**src/rtl/rx.sv**
```systemverilog
// UART receiver: 8 data bits LSB first, odd parity, one stop bit.
// Ports: clk, Reset_n, Sin, ReceiveAck in; Receive, Dout, error flags, busy out.
module rx #(
  parameter int CLK_FREQUENCY = 100_000_000,
  parameter int BAUD_RATE     = 19_200
) (
  input  logic       clk,
  input  logic       Reset_n,
  input  logic       Sin,
  input  logic       ReceiveAck,
  output logic       Receive,
  output logic [7:0] Dout,
  output logic       parityErr,
  output logic       frameErr,
  output logic       overrunErr,
  output logic       busy
);

  localparam int BIT_CNT  = CLK_FREQUENCY / BAUD_RATE;
  localparam int HALF_CNT = BIT_CNT / 2;
  localparam int TW       = $clog2(BIT_CNT);

  localparam logic [TW-1:0] BIT_END  = TW'(BIT_CNT - 1);
  localparam logic [TW-1:0] HALF_END = TW'(HALF_CNT - 1);

  typedef enum logic [2:0] {
    IDLE,
    START,
    DATA,
    PARITY,
    STOP
  } state_t;

  state_t        state;
  state_t        state_n;
  logic          sin_m;
  logic          sin_s;
  logic          armed;
  logic [TW-1:0] tmr;
  logic [2:0]    idx;
  logic [7:0]    shreg;
  logic          par_bit;

  logic tmr_clr;
  logic shift_en;
  logic par_en;
  logic done;

  always_comb begin
    state_n  = state;
    tmr_clr  = 1'b0;
    shift_en = 1'b0;
    par_en   = 1'b0;
    done     = 1'b0;
    unique case (state)
      IDLE: begin
        if (armed && !sin_s) begin
          state_n = START;
          tmr_clr = 1'b1;
        end
      end
      START: begin
        // Mid-start check rejects glitches shorter than half a bit.
        if (tmr == HALF_END) begin
          tmr_clr = 1'b1;
          state_n = sin_s ? IDLE : DATA;
        end
      end
      DATA: begin
        if (tmr == BIT_END) begin
          tmr_clr  = 1'b1;
          shift_en = 1'b1;
          if (idx == 3'd7) state_n = PARITY;
        end
      end
      PARITY: begin
        if (tmr == BIT_END) begin
          tmr_clr = 1'b1;
          par_en  = 1'b1;
          state_n = STOP;
        end
      end
      STOP: begin
        if (tmr == BIT_END) begin
          tmr_clr = 1'b1;
          done    = 1'b1;
          state_n = IDLE;
        end
      end
      default: state_n = IDLE;
    endcase
  end

  always_ff @(posedge clk or negedge Reset_n) begin
    if (!Reset_n) begin
      sin_m      <= 1'b1;
      sin_s      <= 1'b1;
      state      <= IDLE;
      armed      <= 1'b0;
      tmr        <= '0;
      idx        <= '0;
      shreg      <= '0;
      par_bit    <= 1'b0;
      Dout       <= '0;
      Receive    <= 1'b0;
      parityErr  <= 1'b0;
      frameErr   <= 1'b0;
      overrunErr <= 1'b0;
    end else begin
      sin_m <= Sin;
      sin_s <= sin_m;
      state <= state_n;

      if (tmr_clr || state == IDLE) tmr <= '0;
      else                          tmr <= tmr + 1'b1;

      // A low line after a frame must go high before it can start another.
      if (done)                     armed <= 1'b0;
      else if (state == IDLE && sin_s) armed <= 1'b1;

      if (state == IDLE) idx <= '0;
      else if (shift_en) idx <= idx + 3'd1;

      if (shift_en) shreg   <= {sin_s, shreg[7:1]};
      if (par_en)   par_bit <= sin_s;

      if (done) begin
        Dout       <= shreg;
        parityErr  <= ~(^{shreg, par_bit});
        frameErr   <= ~sin_s;
        overrunErr <= Receive & ~ReceiveAck;
        Receive    <= 1'b1;
      end else if (ReceiveAck) begin
        Receive <= 1'b0;
      end
    end
  end

  assign busy = (state != IDLE);

endmodule

```
**config.mk**
```make
export PLATFORM = ihp-sg13g2
export DESIGN_NAME = rx
export DESIGN_NICKNAME = d
export VERILOG_FILES = /design/src/rtl/rx.sv
export SDC_FILE = /design/constraint.sdc
export NUM_CORES = 1
export LEC_CHECK = 0
export BUFFER_PORTS_ARGS = -buffer_cell sg13g2_buf_1
export CAP_MARGIN = 20
export CORE_UTILIZATION = 52
export DETAILED_ROUTE_END_ITERATION = 8
export PLACE_DENSITY = 0.76
export SYNTH_ARGS = -nofsm -noshare
export SYNTH_HDL_FRONTEND = slang
export SYNTH_SLANG_ARGS = --single-unit
export TNS_END_PERCENT = 30
```
**constraint.sdc**
```tcl
create_clock -name clk -period 1.3 [get_ports clk]
set_clock_uncertainty 0.2 [all_clocks]
set_input_delay 0.065 -clock clk [delete_from_list [all_inputs] [get_ports clk]]
set_output_delay 0.065 -clock clk [all_outputs]
set_load 0.02 [all_outputs]
```
* After elaboration in Yosys (flattened, before gate mapping) *
Index checks and enable logic that the tools add are counted.
Widths: inputs -> output; s select.

word-level totals
  register bits after elaboration = 43
  output and inout port bits = 13
  logic and storage cells = 66

operators by class
  add/sub/neg operators = 2
  eq/ne operators = 13
  muxes and demuxes = 22
  bitwise operators = 4
  reduce and logical (&&, ||, !) cells = 12

operator list
  kind                   count
  $mux 3                 8
  $pmux 3 s5             1
  $add 13x1->13 const B  1
  $eq 13x12->1 const B   1
  $eq 13x13->1 const B   1
  $mux 13                1
  $ne 2x2->1 const B     6
  $mux 1                 10
  $reduce_xor 9->1       1
  $eq 3x2->1 const B     2
  $eq 3x3->1 const B     2
  $reduce_and 6->1       1
  $reduce_bool 2->1      3
  $add 3x1->3 const B    1
  $eq 3x1->1 const B     1
  $logic_not 3->1        1
  $not 1->1              3
  $pmux 1 s3             1
  $reduce_bool 3->1      1
  $reduce_or 3->1        1
  $logic_and 1x1->1      2
  $mux 2                 1
  $and 1x1->1            1
  $logic_not 1->1        1
  $logic_or 1x1->1       1

* Depth between registers and ports, before layout *
  word-level depth = 6
  depth in mapped cells = 7

* Worst setup path after synthesis *
No wires, ideal clock.

  path type = reg-to-reg
  start = reg tmr[2]
  end = reg Dout[0]
  setup time = 0.122 ns
  arrival = 1.070 ns
  data required time = 0.978 ns
  path slack = -0.092 ns
  stages on the path, launching flop included = 7
  path buffers = 2
  clock period less this slack = 1.392 ns
  path through = dfrbpq_1 > nand3_1 > nor4_2 > and4_1 > buf_4 > buf_8 > mux2_1

between the ends
  word-level cells in the longest chain between the ends = 3

ends and longest elaborated chain
  element                 line  RTL
  from (decl)             39    logic [TW-1:0] tmr;
  from (signal assigned)  115   else tmr <= tmr + 1'b1;
  $eq 13x13->1            84    if (tmr == BIT_END) begin
  $mux 1                  84
  $mux 1                  55    unique case (state)
  to (signal assigned)    128   Dout <= shreg;
  to (decl)               12    output logic [7:0] Dout,

No other way between the ends.
A chain may end at the register's enable or synchronous reset.

* Final worst setup path *
  start = reg tmr[5]
  end = reg tmr[7]

between the ends
  word-level cells in the longest chain between the ends = 5

ends and longest elaborated chain
  element                                                                line  RTL
  parallel branches: the longest is 4 deep, another holds $add 13x1->13  n/a
  $mux 13 *                                                              114   if (tmr_clr || state == IDLE) tmr <= '0;

Every way passes the cells marked *.

==> metrics.md <==
| Metric | Value |
|---|---|
| Buffers added on ports | `16` |
| WL Metal2 | `about 3100 um` |
| Hold_sp | `sin_m` |
| Vias in the first global route | `between 1000 and 1500` |
| Hold WS | `-0.00335 ns` |
| Final slew viol count | `0` |
| CP max FO | `8` |
| Hold Path Stages | `0` |
| Worst Reg-to-Reg Cells | `6` |
| Slew HR | `0.904` |
| Clock buffer depth | `2` |
| Die Area | `14000 um^2` |
| Die Y | `~120 um` |
| Critical R2R Capture | `tmr[7]` |
| Fmax | `739 MHz` |
| # Taps | `0` |
| Placeable Area | `6590 um^2` |
| Part of the power in registers | `0.689` |
| CP Launch Type | `register` |
| Final nets | `244` |
| Synthesis Warnings | `1` |
| Most frequent cells in the layout | `buf_1 (48), dfrbpq_1 (37), mux2_1 (19)` |
| Hold Path End | `sin_s` |
| CTS tree | `built` |
| Initial Util | `0.549` |
| Post-route non-filler standard cell count | `roughly 250` |
| NetSw | `491 uW` |
| Worst-margin pin slew | `between 0.2 and 0.25 ns` |
| Fin. Hold Viols | `1` |
| Register clock-pin slew on the reported worst setup and hold paths | `0.05 ns` |
| Inserted Clock Buffers | `9` |
| Initial drt markers | `53` |
| Top-level I/O count | `17` |
| Via count | `1407` |
| Placed cells | `222` |
| Sequential area share after synthesis | `0.583` |
| Placer Congestion | `0.459` |
| Yosys top cell area share | `0.583` |
| Final HPWL DP | `4030 um` |
| Drt total wl | `~5400 um` |
| Antenna Violating Nets Remaining | `0` |
| Post-Syn Area per Cell | `20.9 um^2` |
| Initial antenna violation count | `0` |
| Max cap viols | `0` |
| Final period utilization | `1.04` |
| DR vias/cell | `5.74` |
| Top post-synthesis cells by area | `dfrbpq_1 (58%), mux2_1 (9.5%), xnor2_1 (5.6%)` |
| Worst skew pair latency | `0.23 ns` |
| Yosys top cell by area | `dfrbpq_1` |
| H-tree levels | `3` |
| Sw Share | `0.172` |
| CTS Root Buffer Type | `buf_4` |
| Pin count of the biggest net entering global routing | `9` |
| CP Class | `reg2reg` |
| WL Metal4 | `73 um` |
| PnR worst setup slack | `-0.0528 ns` |
| CP endpoint kind | `register` |
| Final min period | `1.35 ns` |
| Reg2reg setup slack | `-0.05 ns` |
| Drt wl/cell | `~22 um` |
| Status | `finished with violations` |
| LEAKAGE | `0.168 uW` |
| Seq cells post-synth | `43` |
| First-pass GRT wire length | `8860 um` |
| Crit path required time | `between 1 and 1.5 ns` |
| Comb power frac | `0.107` |
| Drt drc | `0` |
| Post-Syn Area | `3620 um^2` |
| Area grow syn2layout | `19.7%` |
| Max-fanout violation count | `0` |
| GR Overflow Total | `0` |
| Pwr dens | `660 nW/um^2` |
| Setup-failing EPs final | `12` |
| Share of post-route cells with drive strength above 1 | `0.167` |
| Mapped Nets | `177` |
| Clock Sinks | `43` |
| # diodes | `0` |
| Failing checks | `negative hold slack, negative setup slack` |
| RSZ-0062 raised after global routing | `yes` |
| Pint | `between 2000 and 2500 uW` |
| Die width | `118 um` |
| Place WS | `-0.0471 ns` |
| Library cells used by synthesis | `26` |
| Clock power frac | `0.204` |
| Worst Setup SP | `tmr[5]` |
| Worst VDD drop | `5830 uV` |
| Commonest non-fill, non-tap cell in the layout | `buf_1` |
| Hold Crit Class | `reg2reg` |
| RR Startpoint | `tmr[5]` |
| Drt pass-1 iters | `4` |
| Crit path DAT | `between 1 and 1.5 ns` |
| Post-Synthesis Cells | `around 170` |
| Routed Metal3 length | `2180 um` |
| Pwr Total | `2860 uW` |
| # rows | `21` |
| Gr usage total | `0.0574` |
[per-layer routing]
metal   vias up  GRT usage  part of all wire
Metal1      761          -                 -
Metal2      622      0.157              0.58
Metal3       24     0.0825              0.40
Metal4        0          0             0.014
Metal5        -          0                 0
[layout make-up]
type                       instances  area, um^2
clock buffer                      11         145
clock inverter                     5        27.2
fill                             308        2260
inverter                           9        49.0
multi-input combinational        116        1420
sequential                        43        2120
timing repair buffer              61         568
[synthesized netlist by cell type]
master and count:
dfrbpq_1 43, mux2_1 19, nor2_1 18, xnor2_1 14, nand2_1 10, inv_1 9, a21oi_1 7, o21ai_1 7
xor2_1 7, nand3_1 6, nor4_2 4, and2_1 3, nand2b_1 3, nand4_1 3, or2_1 3, a21o_1 2
and4_1 2, buf_4 2, buf_8 2, nor2b_1 2, or3_1 2, a22oi_1 1, buf_1 1, nand3b_1 1
nor3_1 1, nor4_1 1
[repair_timing]
action | in CTS | in global routing
gates resized for setup | 3 | 14
pin swaps | 4 | 9
endpoints found under the hold margin | 4 | 0
hold buffers | 3 | 0
endpoints found under the setup margin | 18 | 39
setup buffers | 1 | 3
[flip-flops by register name, summed over array words and instances, names as in the netlist]
register	flops
armed	1
sin_s	1
shreg	8
overrunErr	1
parityErr	1
tmr	13
state	3
idx	3
par_bit	1
sin_m	1
frameErr	1
Receive	1
Dout	8
[how the worst max path moves through the flow]
| stage | to | slack, ns | depth (start not counted) |
|---|---|---|---|
| floorplan | tmr[9] | -0.03 | 6 |
| global placement | tmr[7] | -0.02 | 6 |
| detailed placement | tmr[12] | -0.05 | 6 |
| CTS | tmr[3] | -0.02 | 6 |
| global route | tmr[7] | -0.12 | 6 |
| finish | tmr[7] | -0.05 | 6 |
[metrics by stage]
step	hold WS (ns)	util	TNS [ns]	cell area (um^2)
2_1_floorplan	-0.0842	-	-0.361	3660
3_3_place_gp	-0.0281	0.606	-0.128	4000
3_5_place_dp	-0.0251	0.606	-0.286	4000
4_1_cts	0.00394	0.642	-0.265	4230
5_1_grt	0.00621	0.656	-2.19	4330
6_report	-0.00335	0.656	-0.309	4330
[power by group through the flow]
stage / sequential [uW] / combinational [uW] / clock [uW]
after global placement: 1990 / 256 / 0
after floorplan: 2010 / 125 / 0
after global routing: 1970 / 343 / 656
final: 1970 / 305 / 584
after CTS: 1970 / 271 / 601
after detailed placement: 1990 / 263 / 0
[cells by family after synthesis]
family          count (synthesis)  share of synthesized area
mux                            19                     0.0953
simple gates                   59                      0.156
buf+inv                        14                     0.0366
xor+xnor                       21                     0.0843
flops                          43                      0.583
compound gates                 17                     0.0451
[worst max-delay path: stages (launching register included)]
cell	delay [ns]
dfrbpq_2	0.20
nand4_1	0.17
nor4_2	0.14
a21oi_1	0.10
o21ai_1	0.19
buf_4	0.19
nor2_1	0.06
(Power assumes the default switching activity.)
